### src/rtl/div_iter_if.sv
// Handshake and data bundle for the iterative divider.
//
// Handshake: the requester raises start for one or more cycles with operands
// and flag_unsigned valid; the request is taken on a rising edge only when the
// divider is in IDLE or DONE (busy=0). While busy=1, start is ignored, not
// queued. done pulses for exactly one cycle when result/div_by_zero become
// valid, and both stay held until the next accepted start loads new values.
// cancel wins over start in the same cycle and returns the divider to IDLE
// without a done pulse.
interface div_iter_if #(
    parameter int WIDTH = 32
);
    logic                 start;
    logic                 cancel;
    logic                 flag_unsigned;
    logic [WIDTH-1:0]     operand1;
    logic [WIDTH-1:0]     operand2;
    logic [2*WIDTH-1:0]   result;
    logic                 busy;
    logic                 done;
    logic                 div_by_zero;
    logic [2:0]           dbg_state;

    // Requester side (EX stage / testbench).
    modport master (
        output start, cancel, flag_unsigned, operand1, operand2,
        input  result, busy, done, div_by_zero, dbg_state
    );

    // Divider side.
    modport slave (
        input  start, cancel, flag_unsigned, operand1, operand2,
        output result, busy, done, div_by_zero, dbg_state
    );
endinterface

### src/rtl/div_iter.sv
// Multi-cycle restoring radix-2 integer divider, one quotient bit per cycle.
// Signed and unsigned modes, divide-by-zero flag, cancel on pipeline flush.
// result = {remainder, quotient}, held until the next accepted start.
module div_iter #(
    parameter int WIDTH = 32
) (
    input  logic      clock,
    input  logic      reset,
    div_iter_if.slave bus
);
    localparam int CW = $clog2(WIDTH);

    typedef enum logic [2:0] {
        S_IDLE = 3'd0,
        S_PREP = 3'd1,
        S_CALC = 3'd2,
        S_FIX  = 3'd3,
        S_DONE = 3'd4
    } state_t;

    state_t state_q;
    state_t state_d;

    // Operands captured on the accepting edge; the requester may change its
    // inputs afterwards.
    logic [WIDTH-1:0]   op1_q;
    logic [WIDTH-1:0]   op2_q;
    logic               unsigned_q;

    // Working registers. dvd_q shifts the dividend out at the top while the
    // quotient bits shift in at the bottom.
    logic [WIDTH-1:0]   dvd_q;
    logic [WIDTH-1:0]   dvs_q;
    logic [WIDTH-1:0]   rem_q;
    logic [CW-1:0]      count_q;
    logic               neg_quo_q;
    logic               neg_rem_q;
    logic               dbz_q;

    logic [2*WIDTH-1:0] result_q;
    logic               div_by_zero_q;

    // Control strobes from the next-state logic.
    logic               accept;
    logic               load_result;

    // Per-cycle datapath values. The working remainder is WIDTH+1 bits so the
    // trial subtract keeps its borrow.
    logic [WIDTH:0]     rem_shift;
    logic [WIDTH:0]     rem_diff;
    logic               rem_ge;
    logic               sign1;
    logic               sign2;
    logic [WIDTH-1:0]   quo_fixed;
    logic [WIDTH-1:0]   rem_fixed;

    function automatic logic [WIDTH-1:0] negate(input logic [WIDTH-1:0] x);
        return ~x + WIDTH'(1);
    endfunction

    // FSM state register.
    always_ff @(posedge clock or posedge reset) begin
        if (reset) begin
            state_q <= S_IDLE;
        end else begin
            state_q <= state_d;
        end
    end

    // Next-state decode; cancel overrides everything, including a start.
    always_comb begin
        state_d     = state_q;
        accept      = 1'b0;
        load_result = 1'b0;
        case (state_q)
            S_IDLE: begin
                if (bus.start) begin
                    state_d = S_PREP;
                    accept  = 1'b1;
                end
            end
            S_PREP: begin
                state_d = (op2_q == '0) ? S_FIX : S_CALC;
            end
            S_CALC: begin
                if (count_q == '0) begin
                    state_d = S_FIX;
                end
            end
            S_FIX: begin
                state_d     = S_DONE;
                load_result = 1'b1;
            end
            S_DONE: begin
                if (bus.start) begin
                    state_d = S_PREP;
                    accept  = 1'b1;
                end else begin
                    state_d = S_IDLE;
                end
            end
            default: begin
                state_d = S_IDLE;
            end
        endcase
        if (bus.cancel) begin
            state_d     = S_IDLE;
            accept      = 1'b0;
            load_result = 1'b0;
        end
    end

    // Datapath helpers: operand signs, trial subtract and sign fix-up.
    always_comb begin
        sign1     = ~unsigned_q & op1_q[WIDTH-1];
        sign2     = ~unsigned_q & op2_q[WIDTH-1];
        rem_shift = {rem_q, dvd_q[WIDTH-1]};
        rem_diff  = rem_shift - {1'b0, dvs_q};
        rem_ge    = ~rem_diff[WIDTH];
        quo_fixed = neg_quo_q ? negate(dvd_q) : dvd_q;
        rem_fixed = neg_rem_q ? negate(rem_q) : rem_q;
    end

    // Operand capture and the iterative divide datapath.
    always_ff @(posedge clock or posedge reset) begin
        if (reset) begin
            op1_q      <= '0;
            op2_q      <= '0;
            unsigned_q <= 1'b0;
            dvd_q      <= '0;
            dvs_q      <= '0;
            rem_q      <= '0;
            count_q    <= '0;
            neg_quo_q  <= 1'b0;
            neg_rem_q  <= 1'b0;
            dbz_q      <= 1'b0;
        end else begin
            if (accept) begin
                op1_q      <= bus.operand1;
                op2_q      <= bus.operand2;
                unsigned_q <= bus.flag_unsigned;
            end
            case (state_q)
                S_PREP: begin
                    // Magnitudes are modulo 2^WIDTH, so |MIN| stays MIN and
                    // is then treated as unsigned by the iteration.
                    dvd_q     <= sign1 ? negate(op1_q) : op1_q;
                    dvs_q     <= sign2 ? negate(op2_q) : op2_q;
                    rem_q     <= '0;
                    count_q   <= CW'(WIDTH - 1);
                    neg_quo_q <= sign1 ^ sign2;
                    neg_rem_q <= sign1;
                    dbz_q     <= (op2_q == '0);
                end
                S_CALC: begin
                    rem_q <= rem_ge ? rem_diff[WIDTH-1:0] : rem_shift[WIDTH-1:0];
                    dvd_q <= {dvd_q[WIDTH-2:0], rem_ge};
                    if (count_q != '0) begin
                        count_q <= count_q - CW'(1);
                    end
                end
                default: begin
                end
            endcase
        end
    end

    // Result and divide-by-zero flag, loaded together in FIX and then held.
    always_ff @(posedge clock or posedge reset) begin
        if (reset) begin
            result_q      <= '0;
            div_by_zero_q <= 1'b0;
        end else if (load_result) begin
            if (dbz_q) begin
                result_q <= {op1_q, {WIDTH{1'b1}}};
            end else begin
                result_q <= {rem_fixed, quo_fixed};
            end
            div_by_zero_q <= dbz_q;
        end
    end

    // Status outputs decode directly from the state register.
    always_comb begin
        bus.result      = result_q;
        bus.div_by_zero = div_by_zero_q;
        bus.busy        = (state_q == S_PREP) || (state_q == S_CALC) || (state_q == S_FIX);
        bus.done        = (state_q == S_DONE);
        bus.dbg_state   = state_q;
    end
endmodule

### src/flat_wrapper.sv
// flat-port wrapper written by rule: the top's interface ports become plain ports
module div_iter_flat 
#(
    parameter int WIDTH = 32
)
  (clock, reset, bus_start, bus_cancel, bus_flag_unsigned, bus_operand1, bus_operand2, bus_result, bus_busy, bus_done, bus_div_by_zero, bus_dbg_state);
  div_iter_if #(.WIDTH(WIDTH)) bus_i ();
  input  logic clock;
  input  logic reset;
  input wire logic [$bits(bus_i.start)-1:0] bus_start;
  input wire logic [$bits(bus_i.cancel)-1:0] bus_cancel;
  input wire logic [$bits(bus_i.flag_unsigned)-1:0] bus_flag_unsigned;
  input wire logic [$bits(bus_i.operand1)-1:0] bus_operand1;
  input wire logic [$bits(bus_i.operand2)-1:0] bus_operand2;
  output wire logic [$bits(bus_i.result)-1:0] bus_result;
  output wire logic [$bits(bus_i.busy)-1:0] bus_busy;
  output wire logic [$bits(bus_i.done)-1:0] bus_done;
  output wire logic [$bits(bus_i.div_by_zero)-1:0] bus_div_by_zero;
  output wire logic [$bits(bus_i.dbg_state)-1:0] bus_dbg_state;
  assign bus_i.start = bus_start;
  assign bus_i.cancel = bus_cancel;
  assign bus_i.flag_unsigned = bus_flag_unsigned;
  assign bus_i.operand1 = bus_operand1;
  assign bus_i.operand2 = bus_operand2;
  assign bus_result = bus_i.result;
  assign bus_busy = bus_i.busy;
  assign bus_done = bus_i.done;
  assign bus_div_by_zero = bus_i.div_by_zero;
  assign bus_dbg_state = bus_i.dbg_state;
  div_iter #(.WIDTH(WIDTH)) u_core (.clock(clock), .reset(reset), .bus(bus_i));
endmodule
### config.mk
export PLATFORM = ihp-sg13g2
export DESIGN_NAME = div_iter_flat
export DESIGN_NICKNAME = d
export VERILOG_FILES = /design/src/rtl/div_iter_if.sv /design/src/rtl/div_iter.sv /design/src/flat_wrapper.sv
export SDC_FILE = /design/constraint.sdc
export NUM_CORES = 1
export LEC_CHECK = 0
export BUFFER_PORTS_ARGS = -buffer_cell sg13g2_buf_2
export CAP_MARGIN = 15
export CORE_MARGIN = 17
export CORE_UTILIZATION = 40
export CTS_CLUSTER_SIZE = 4
export DETAILED_ROUTE_END_ITERATION = 10
export SYNTH_ARGS = -nofsm -noshare
export SYNTH_HDL_FRONTEND = slang
export SYNTH_SLANG_ARGS = --single-unit
### constraint.sdc
create_clock -name clock -period 6.8 [get_ports clock]
set_input_delay 1.02 -clock clock [delete_from_list [all_inputs] [get_ports clock]]
set_output_delay 1.02 -clock clock [all_outputs]
set_load 0.1 [all_outputs]
==> impl_metrics.ini, run 1 <==
[setup_path]
worstSetupStartpointType = flip-flop
worst-endpoint-arrival_ns = 2.84
required_ns = 7.04
cp-end-kind = flip-flop
cp_max_fo = 6
critPathKind = flip-flop to flip-flop

[power]
power.density_nw_per_um2 = 286
p_leak_nw = 2250
irDropWorstVdd_mv = 3.12

[yosys]
synth_compound_area_share_pct = 14.3
synthMuxAreaShare_pct = 5.05
syn-cell-area_um2 = 25300
synth.distinct_cells = 35
syn_avg_cell_area_um2 = 15.6
seq_area_frac_synth_pct = 45.9
syn_inst = 1622
synth-xor-area-share_pct = 9.59
synth_fp_nets = 1691
yosys.area.top_type_share_pct = 45.9
ys_seq_elements = 237
synthTopCellsByArea = dfrbpq_1 46%, o21ai_1 7.4%, xnor2_1 5.4%
yosys.area.top_type = dfrbpq_1
yosys.area_share.simple_pct = 18.8
ys_warn_count = 1
synth_comb_area_leader = simple AND/OR/NAND/NOR gates

[clock_network]
cts_tree = built
post_cts_resized = 0
clock_latency_ns = 0.39
numCtsBuffers = 77
clk_path_buf_depth = 3
h-tree-depth = 4
clock-sinks = 237
cts-root-buf = buf_8
postCtsSetupRepairBufs = 0
clk_pin_slew_ns = 0.02
ctsHoldBuffers = 0

[die]
num_io_pins = 139
die_area_um2 = 81500
rows = 66
start_util_pct = 40.4
core_area_um2 = 62600
chipWidth_um = 285
die_y_um = 285
taps = 0

[grt]
grt_pass1_vias = 11800
grt_max_degree = 17
grt_pass1_wl_um = 78700
antenna_found_initial = 0
grt_overflow = 0
grt_usage_pct = 8.14

[sta]
final_hold_viol_count = 0
finalClockSkew_ns = 0.0115
fin_tns_setup_ns = 0
min_period_ns = 2.60
worst_pin_slew_ns = 0.424
final_max_slew_viol_count = 0
timing.final.crit_share_pct = 38.2
whs_ns = 0.281
drv_fanout = 1
setup_violations = 0
max_freq_mhz = 385
rsz0062_at_grt = no
slew_headroom_pct = 83.1

[job]
drv_cap = 0

[run_status]
violations = max-fanout violations
status = complete, but fails checks

[route]
drc_errors = 0
wl_metal4_um = 1150
drt_iter0_markers = 526
wl_metal3_um = 23900
wl_per_cell_um = 27.6
dr_total_vias = 11700
dr.pass1.iters = 4
wirelength_metal2_um = 26100
ant_nets = 0
wirelength_um = 51100
avgViaCountPerCell = 6.31

[final_layout]
fin_util_pct = 48.2
nNetsFinal = 1915
diodes = 0
final_cell_mix = 237 x dfrbpq_1, 205 x o21ai_1, 159 x nand2_1
drive_above_1_share_pct = 12.6
layout.cells.non_filler = 1850
layout_commonest_cell = dfrbpq_1
area_growth_pct = 19.4

[placed_design]
hpwlAfterDp_um = 39600
io_buffers = 138
gp_congestion = 0.470
numPlacedInstances = 1767

[worst_hold_path]
hp-class = flip-flop to flip-flop
registers in the layout, summed over array words and instances (netlist names), 3 cells and up:
| name | count |
|---|---|
| u_core.bus.dbg_state | 3 |
| u_core.bus.result | 64 |
| u_core.count_q | 5 |
| u_core.dvd_q | 32 |
| u_core.dvs_q | 32 |
| u_core.op1_q | 32 |
| u_core.op2_q | 32 |
| u_core.rem_q | 32 |
metrics by stage:
step	cell area [µm²]	setup slack (ns)	total power, mW
finish	30200	4.20	8.65
floorplan	25300	1.56	5.64
detailed placement	26500	4.04	6.32
CTS	30200	4.23	8.66
global route	30200	3.95	9.10
global placement	26500	4.13	6.27
cell type report:
type | instances | area [µm²]
Inverter | 91 | 495
Fill cell | 3541 | 32400
Multi-Input combinational cell | 1151 | 12100
Timing Repair Buffer | 288 | 2340
Clock buffer | 81 | 3650
Clock inverter | 2 | 12.7
Sequential cell | 237 | 11600
power breakdown:
part           internal [mW]  switching, mW
logic                   1.15           1.98
registers               2.73          0.473
clock network           1.71          0.605
final timing paths:
path                                                        start                                   to  slack (ns)  cells after the start
min in group asynchronous                                   reset    u_core.bus.result[20]$_DFFE_PP0P_        1.06                      3
max in group asynchronous                                   reset          u_core.op2_q[4]$_DFFE_PP0P_        4.59                      8
worst min-delay path            u_core.bus.result[42]$_DFFE_PP0P_    u_core.bus.result[42]$_DFFE_PP0P_        0.28                      2
worst min register to register  u_core.bus.result[42]$_DFFE_PP0P_    u_core.bus.result[42]$_DFFE_PP0P_        0.28                      2
worst max-delay path                  u_core.op2_q[0]$_DFFE_PP0P_  u_core.bus.dbg_state[0]$_DFFE_PP0P_        4.20                     11
worst max register to register        u_core.op2_q[0]$_DFFE_PP0P_  u_core.bus.dbg_state[0]$_DFFE_PP0P_        4.20                     11
cell usage after synthesis (all sizes together):
master,n
inv,91
nor2b,33
nand3b,8
mux2,70
or2,12
xor2,73
nand3,32
a21o,13
nor3,47
nand2b,34
or3,10
a22oi,67
xnor2,94
and3,11
nor2,113
a21oi,78
and4,2
and2,25
nor4,23
dfrbpq,237
o21ai,205
buf,143
nand4,20
a221oi,10
nand2,159
or4,12
layer usage:
metal	vias up	GRT usage (%)	share of wire, %
Metal1	6133	-	-
Metal2	5345	19.1	51
Metal3	201	13.9	47
Metal4	0	0.0737	2.2
Metal5	-	0	0
cell families (layout without fill, tap and decap cells):
family          count (synthesis)  in the layout
xor+xnor                      167            167
mux                            70             70
buf+inv                       234            462
flops                         237            237
simple gates                  541            541
compound gates                373            373
worst max-delay path: stages (launching register included):
cell and delay (ns):
dfrbpq_1 0.23, or4_2 0.29, nor4_2 0.15, nand4_1 0.24, nor4_2 0.23, nand3_1 0.19
or3_1 0.22, nor4_2 0.15, nand3_1 0.32, nor3_2 0.22, a21oi_2 0.11, nor4_2 0.10
(Power assumes the default switching activity.)
==> inputs of run 2 (changes only) <==
ABC_AREA = 1   (was unset)
clock period = 2.7 ns   (was 6.8 ns; I/O delays follow)
==> run 2 against run 1 <==
Net effect: the run ends with max-fanout violations, negative setup slack unresolved; setup slack got worse by 4.8 ns; first-iteration DRC count rose by 69%; sequential share of layout area fell by 4.2 points; die area fell by 3.3%; cell count rose by 29%; combinational power rose by 91%; wire length rose by 18%; design area rose by 12%; power rose by 120%; core utilization rose by 8.7 points; clock power rose to 2.5 times the previous value; critical path type unchanged.
==> impl_metrics.ini, run 2 <==
[run_status]
status = complete, but fails checks
violations = max-fanout violations, negative setup slack

[clock_network]
clock_latency_ns = 0.39
cts-root-buf = buf_8
cts_tree = built
h-tree-depth = 4
numCtsBuffers = 77
clk_pin_slew_ns = 0.02
clock-sinks = 237
ctsHoldBuffers = 0
clk_path_buf_depth = 3

[placed_design]
numPlacedInstances = 1920
hpwlAfterDp_um = 38500
gp_congestion = 0.473
dp_slack_ns = -0.272
io_buffers = 138
placedInstanceArea_um2 = 26700

[grt]
grt_most_used_layer = Metal2
grt_usage_pct = 10.0
grt_pass1_vias = 13600
grt_pass1_wl_um = 92600
grt_overflow = 0
grt.metal2_usage_pct = 25.6
grt_max_degree = 17
grt_util_metal3_pct = 14.6
metal4_usage_pct = 0.996
antenna_found_initial = 0

[sta]
slew_headroom_pct = 82.0
timing.final.crit_share_pct = 120
fin_ws_ns = -0.553
drv_fanout = 1
rsz0062_at_grt = yes
max_freq_mhz = 307
finalClockSkew_ns = 0.00941
setup_violations = 43
min_period_ns = 3.25
final_max_slew_viol_count = 0
final_hold_viol_count = 0
worst_pin_slew_ns = 0.450

[power]
power.density_nw_per_um2 = 563
total_power_mw = 19.1
p_leak_nw = 1890
irDropWorstVdd_mv = 7.36

[yosys]
syn_inst = 1575
ys_warn_count = 1
synth_fp_nets = 1644
seq_area_frac_synth_pct = 47.7
yosys.area.top_type_share_pct = 47.7
synth_ff_type = dfrbpq_1
synthTopCellsByArea = dfrbpq_1 48%, xnor2_1 8.2%, nand2_1 5.8%
yosys.area.top_type = dfrbpq_1
syn_avg_cell_area_um2 = 15.5
synthTopCellsByCount = 237 x dfrbpq_1, 196 x nand2_1, 196 x nor2_1, 169 x inv_1, 137 x xnor2_1
syn-cell-area_um2 = 24300
ys_seq_elements = 237
synth.distinct_cells = 34
yosysMostFrequentCell = dfrbpq_1

[setup_path]
crit_slowest_cell = dfrbpq_2
cp_max_fo = 3
worst-endpoint-arrival_ns = 3.51
reg2reg_to = u_core.rem_q[13]$_DFFE_PP0P_
cp-end-kind = flip-flop
cpPeakStageDelay_ns = 0.22
worstSetupStartpointType = flip-flop
worstSetupStartpoint = u_core.rem_q[0]$_DFFE_PP0P_
critPathKind = flip-flop to flip-flop
cp-endpoint = u_core.rem_q[13]$_DFFE_PP0P_
reg2reg_depth = 36
reg2reg_from = u_core.rem_q[0]$_DFFE_PP0P_
crit_top_cell = buf_1
rrSetupSlack_ns = -0.55
required_ns = 2.96

[route]
dr.pass1.iters = 4
dr_total_vias = 13700
avgViaCountPerCell = 5.75
wl_per_cell_um = 25.4
drc_errors = 0
wirelength_metal2_um = 31600
wl_metal3_um = 24500
wl_metal4_um = 4260
wirelength_um = 60500
drt_iter0_markers = 889
ant_nets = 0

[die]
num_io_pins = 139
taps = 0
chipWidth_um = 281
die_area_um2 = 78800
rows = 64
core_area_um2 = 59600
start_util_pct = 40.9
die_y_um = 281

[final_layout]
layout.cells.non_filler = 2383
largest_reg_flops = 64
fin_area_um2 = 33900
area_growth_pct = 39.3
drive_above_1_share_pct = 19.7
final_cell_mix = 626 x buf_1, 227 x dfrbpq_1, 180 x nor2_1
diodes = 0
fin_util_pct = 56.9
layout_commonest_cell = buf_1
fillerInstances = 3066
nNetsFinal = 2448

[job]
drv_cap = 0

[worst_hold_path]
hp-class = input pin to flip-flop
worstHoldStart = bus_cancel
[run 2: cell count changes in the layout (fill, tap and decap cells not counted), sizes merged, moves of 43 or more]
cell	delta
o21ai	-115
nand2	+72
inv	+87
nor2	+101
mux2	-47
xor2	-61
buf	+523
xnor2	+43
[run 2: through the flow]
stage	TNS [ns]	hold WS [ns]
2_1_floorplan	-0.110	0.269
3_3_place_gp	-4.17	0.283
3_5_place_dp	-6.51	0.285
4_1_cts	-2.06	0.108
5_1_grt	-28.75	0.0980
6_report	-17.06	0.145
[run 2: how the worst min path moves through the flow]
stage,endpoint,slack (ns),depth (start not counted)
3_5_place_dp,u_core.count_q[3]$_DFFE_PP0P_,0.29,2
3_3_place_gp,u_core.count_q[3]$_DFFE_PP0P_,0.28,2
6_report,u_core.bus.dbg_state[1]$_DFFE_PP0P_,0.15,2
5_1_grt,u_core.bus.dbg_state[1]$_DFFE_PP0P_,0.1,2
2_1_floorplan,u_core.count_q[3]$_DFFE_PP0P_,0.27,2
4_1_cts,u_core.bus.dbg_state[1]$_DFFE_PP0P_,0.11,2
[run 2: repair_timing]
item	CTS	global route
gates resized for setup	73	92
pin swaps	42	57
endpoints found under the hold margin	0	0
setup endpoints to repair	44	64
setup buffers	397	60
[run 2: where the power goes]
part / internal [mW] / switching (mW)
sequential: 6.47 / 0.773
combinational: 2.30 / 3.67
clock: 4.31 / 1.55
total: 13.1 / 5.99
[run 2: layout make-up]
cell class	count	area (µm²)	area share, %
timing repair buffer	811	6600	19.4
clock inverter	2	12.7	0.0375
multi-input combinational	1074	11000	32.3
sequential	237	11600	34.3
clock buffer	81	3650	10.8
inverter	178	1060	3.13
[run 2: worst max-delay path, delay by kind of cell (launching register included)]
family | cells | cell delay [ns]
DFF | 1 | 0.22
buffers and inverters | 20 | 1.39
and+or+nand+nor | 14 | 1.38
AOI/OAI and AO/OA | 2 | 0.15
[run 2: per-layer routing]
layer	up-vias	part of all wire, %
Metal5	-	0.11
Metal4	6	7.0
Metal3	579	41
Metal2	6148	52
Metal1	6975	-
[run 2: logic make-up after synthesis]
logic type	after synthesis	share of synthesized area [%]
AO/OA/AOI/OAI	317	12.9
XOR/XNOR	149	8.89
buffers and inverters	264	8.98
flip-flops	237	47.7
multiplexers	23	1.71
AND/OR/NAND/NOR	585	19.9
==> inputs of run 3 (changes only) <==
CTS_BUF_LIST = sg13g2_buf_8   (was unset)
clock period = 3.7 ns   (was 2.7 ns; I/O delays follow)
==> run 3 against run 2 <==
Net effect: wire length decreased by 23%; design area decreased by 19%; sequential share of layout area increased by 8.1 points; critical path depth increased by 3; critical endpoint is now u_core.rem_q[7]$_DFFE_PP0P_; register-to-register slack improved by 0.96 ns; the run ends with max-fanout violations unresolved; fmax decreased by 1.2%; worst hold slack improved by 0.15 ns.
==> impl_metrics.ini, run 3 (synthesis gave the netlist of run 2 again) <==
[sta]
final_hold_viol_count = 0
setup_violations = 0
slew_headroom_pct = 83.2
min_period_ns = 3.29
timing.final.crit_share_pct = 89.0
drv_fanout = 1
final_max_slew_viol_count = 0
fin_tns_setup_ns = 0
max_freq_mhz = 304
worst_pin_slew_ns = 0.422
rsz0062_at_grt = no
finalClockSkew_ns = 0.0113

[clock_network]
clk_path_buf_depth = 3
cts-root-buf = buf_8
ctsHoldBuffers = 0
numCtsBuffers = 77
clk_pin_slew_ns = 0.02
h-tree-depth = 4
clock_latency_ns = 0.32
cts_tree = built
clock-sinks = 237

[final_layout]
fin_util_pct = 46.0
layout_commonest_cell = dfrbpq_1
area_growth_pct = 12.6
final_cell_mix = 236 x dfrbpq_1, 196 x nand2_1, 196 x nor2_1
layout.cells.non_filler = 1851
diodes = 0
drive_above_1_share_pct = 16.5
largest_reg_flops = 64
nNetsFinal = 1916

[grt]
grt_max_degree = 17
grt_pass1_vias = 11400
grt_pass1_wl_um = 72900
grt_overflow = 0
grt_usage_pct = 7.82
antenna_found_initial = 0

[setup_path]
critPathKind = flip-flop to flip-flop
worstSetupStartpointType = flip-flop
required_ns = 3.89
cpPeakStageDelay_ns = 0.23
cp_max_fo = 8
crit_top_cell = nand2_1
cp-end-kind = flip-flop
worst-endpoint-arrival_ns = 3.48
crit_slowest_cell = dfrbpq_1

[worst_hold_path]
hp-class = flip-flop to flip-flop

[placed_design]
numPlacedInstances = 1761
gp_congestion = 0.470
hpwlAfterDp_um = 37300
io_buffers = 138

[route]
drc_errors = 0
wl_per_cell_um = 25.3
ant_nets = 0
dr_total_vias = 10900
wirelength_um = 46900
drt_iter0_markers = 526
dr.pass1.iters = 4
avgViaCountPerCell = 5.89

[power]
total_power_mw = 11.1
p_leak_nw = 2160
irDropWorstVdd_mv = 9.63
power.density_nw_per_um2 = 406

[die]
core_area_um2 = 59600
rows = 64
start_util_pct = 40.9
die_area_um2 = 78800
die_y_um = 281
num_io_pins = 139
taps = 0
chipWidth_um = 281

[run_status]
status = complete, but fails checks
violations = max-fanout violations

[job]
drv_cap = 0
-- run 3: changes by cell type in the layout (fill, tap and decap cells not counted), moves of 9 or more --
cell	delta
buf_1	-493
buf_16	-85
buf_8	+69
nand2_1	+65
nand2_2	-65
buf_2	-20
nor2_1	+16
nor2_2	-16
inv_1	+14
inv_2	-14
dfrbpq_1	+9
dfrbpq_2	-9
-- run 3: cell type report --
cell class                      instances  area [µm²]
Clock buffer                           81        1910
Fill cell                            3580       32200
Multi-Input combinational cell       1074       10500
Inverter                              178        1030
Clock inverter                          2        12.7
Sequential cell                       237       11600
Timing Repair Buffer                  279        2310
-- run 3: repair_timing --
item / 4_1_cts / 5_1_grt
endpoints found under the setup margin: 0 / 30
setup buffers: 0 / 7
endpoints found under the hold margin: 0 / 0
resized for setup: 0 / 6
-- run 3: final timing paths --
check	start	to	slack, ns	depth (start not counted)
hold / removal	u_core.bus.result[5]$_DFFE_PP0P_	u_core.bus.result[5]$_DFFE_PP0P_	0.29	2
setup / recovery	u_core.dvd_q[31]$_DFFE_PP0P_	u_core.rem_q[7]$_DFFE_PP0P_	0.41	39
min in group asynchronous	reset	u_core.dbz_q$_DFFE_PP0P_	0.54	2
hold reg to reg	u_core.bus.result[5]$_DFFE_PP0P_	u_core.bus.result[5]$_DFFE_PP0P_	0.29	2
max in group asynchronous	reset	u_core.bus.result[9]$_DFFE_PP0P_	2.22	6
setup reg to reg	u_core.dvd_q[31]$_DFFE_PP0P_	u_core.rem_q[7]$_DFFE_PP0P_	0.41	39
-- run 3: metrics by stage --
stage	hold slack (ns)	cell area [µm²]	worst slack [ns]
4_1_cts	0.297	27400	0.205
2_1_floorplan	0.269	24300	0.907
6_report	0.295	27400	0.408
5_1_grt	0.309	27400	0.0240
3_3_place_gp	0.284	25400	0.393
3_5_place_dp	0.288	25400	0.248
-- run 3: worst max-delay path, delay by kind of cell (launching register included) --
family                 cells  cell delay, ns
flip-flops                 1            0.23
XOR/XNOR                   1            0.17
AND/OR/NAND/NOR           33            2.22
AO/OA/AOI/OAI              1            0.09
buffers and inverters      4            0.47
-- run 3: metal layers --
layer	track usage [%]	wire, µm	part of all wire [%]	vias to the layer above
Metal5	0	11	0.023	-
Metal4	0.00547	1020	2.2	2
Metal3	13.1	21500	46	176
Metal2	18.7	24300	52	4827
Metal1	-	-	-	5896
-- run 3: where the power goes --
group	internal (mW)	switching, mW
Clock	1.60	0.814
Combinational	1.18	2.27
Sequential	4.71	0.549
Total	7.49	3.64
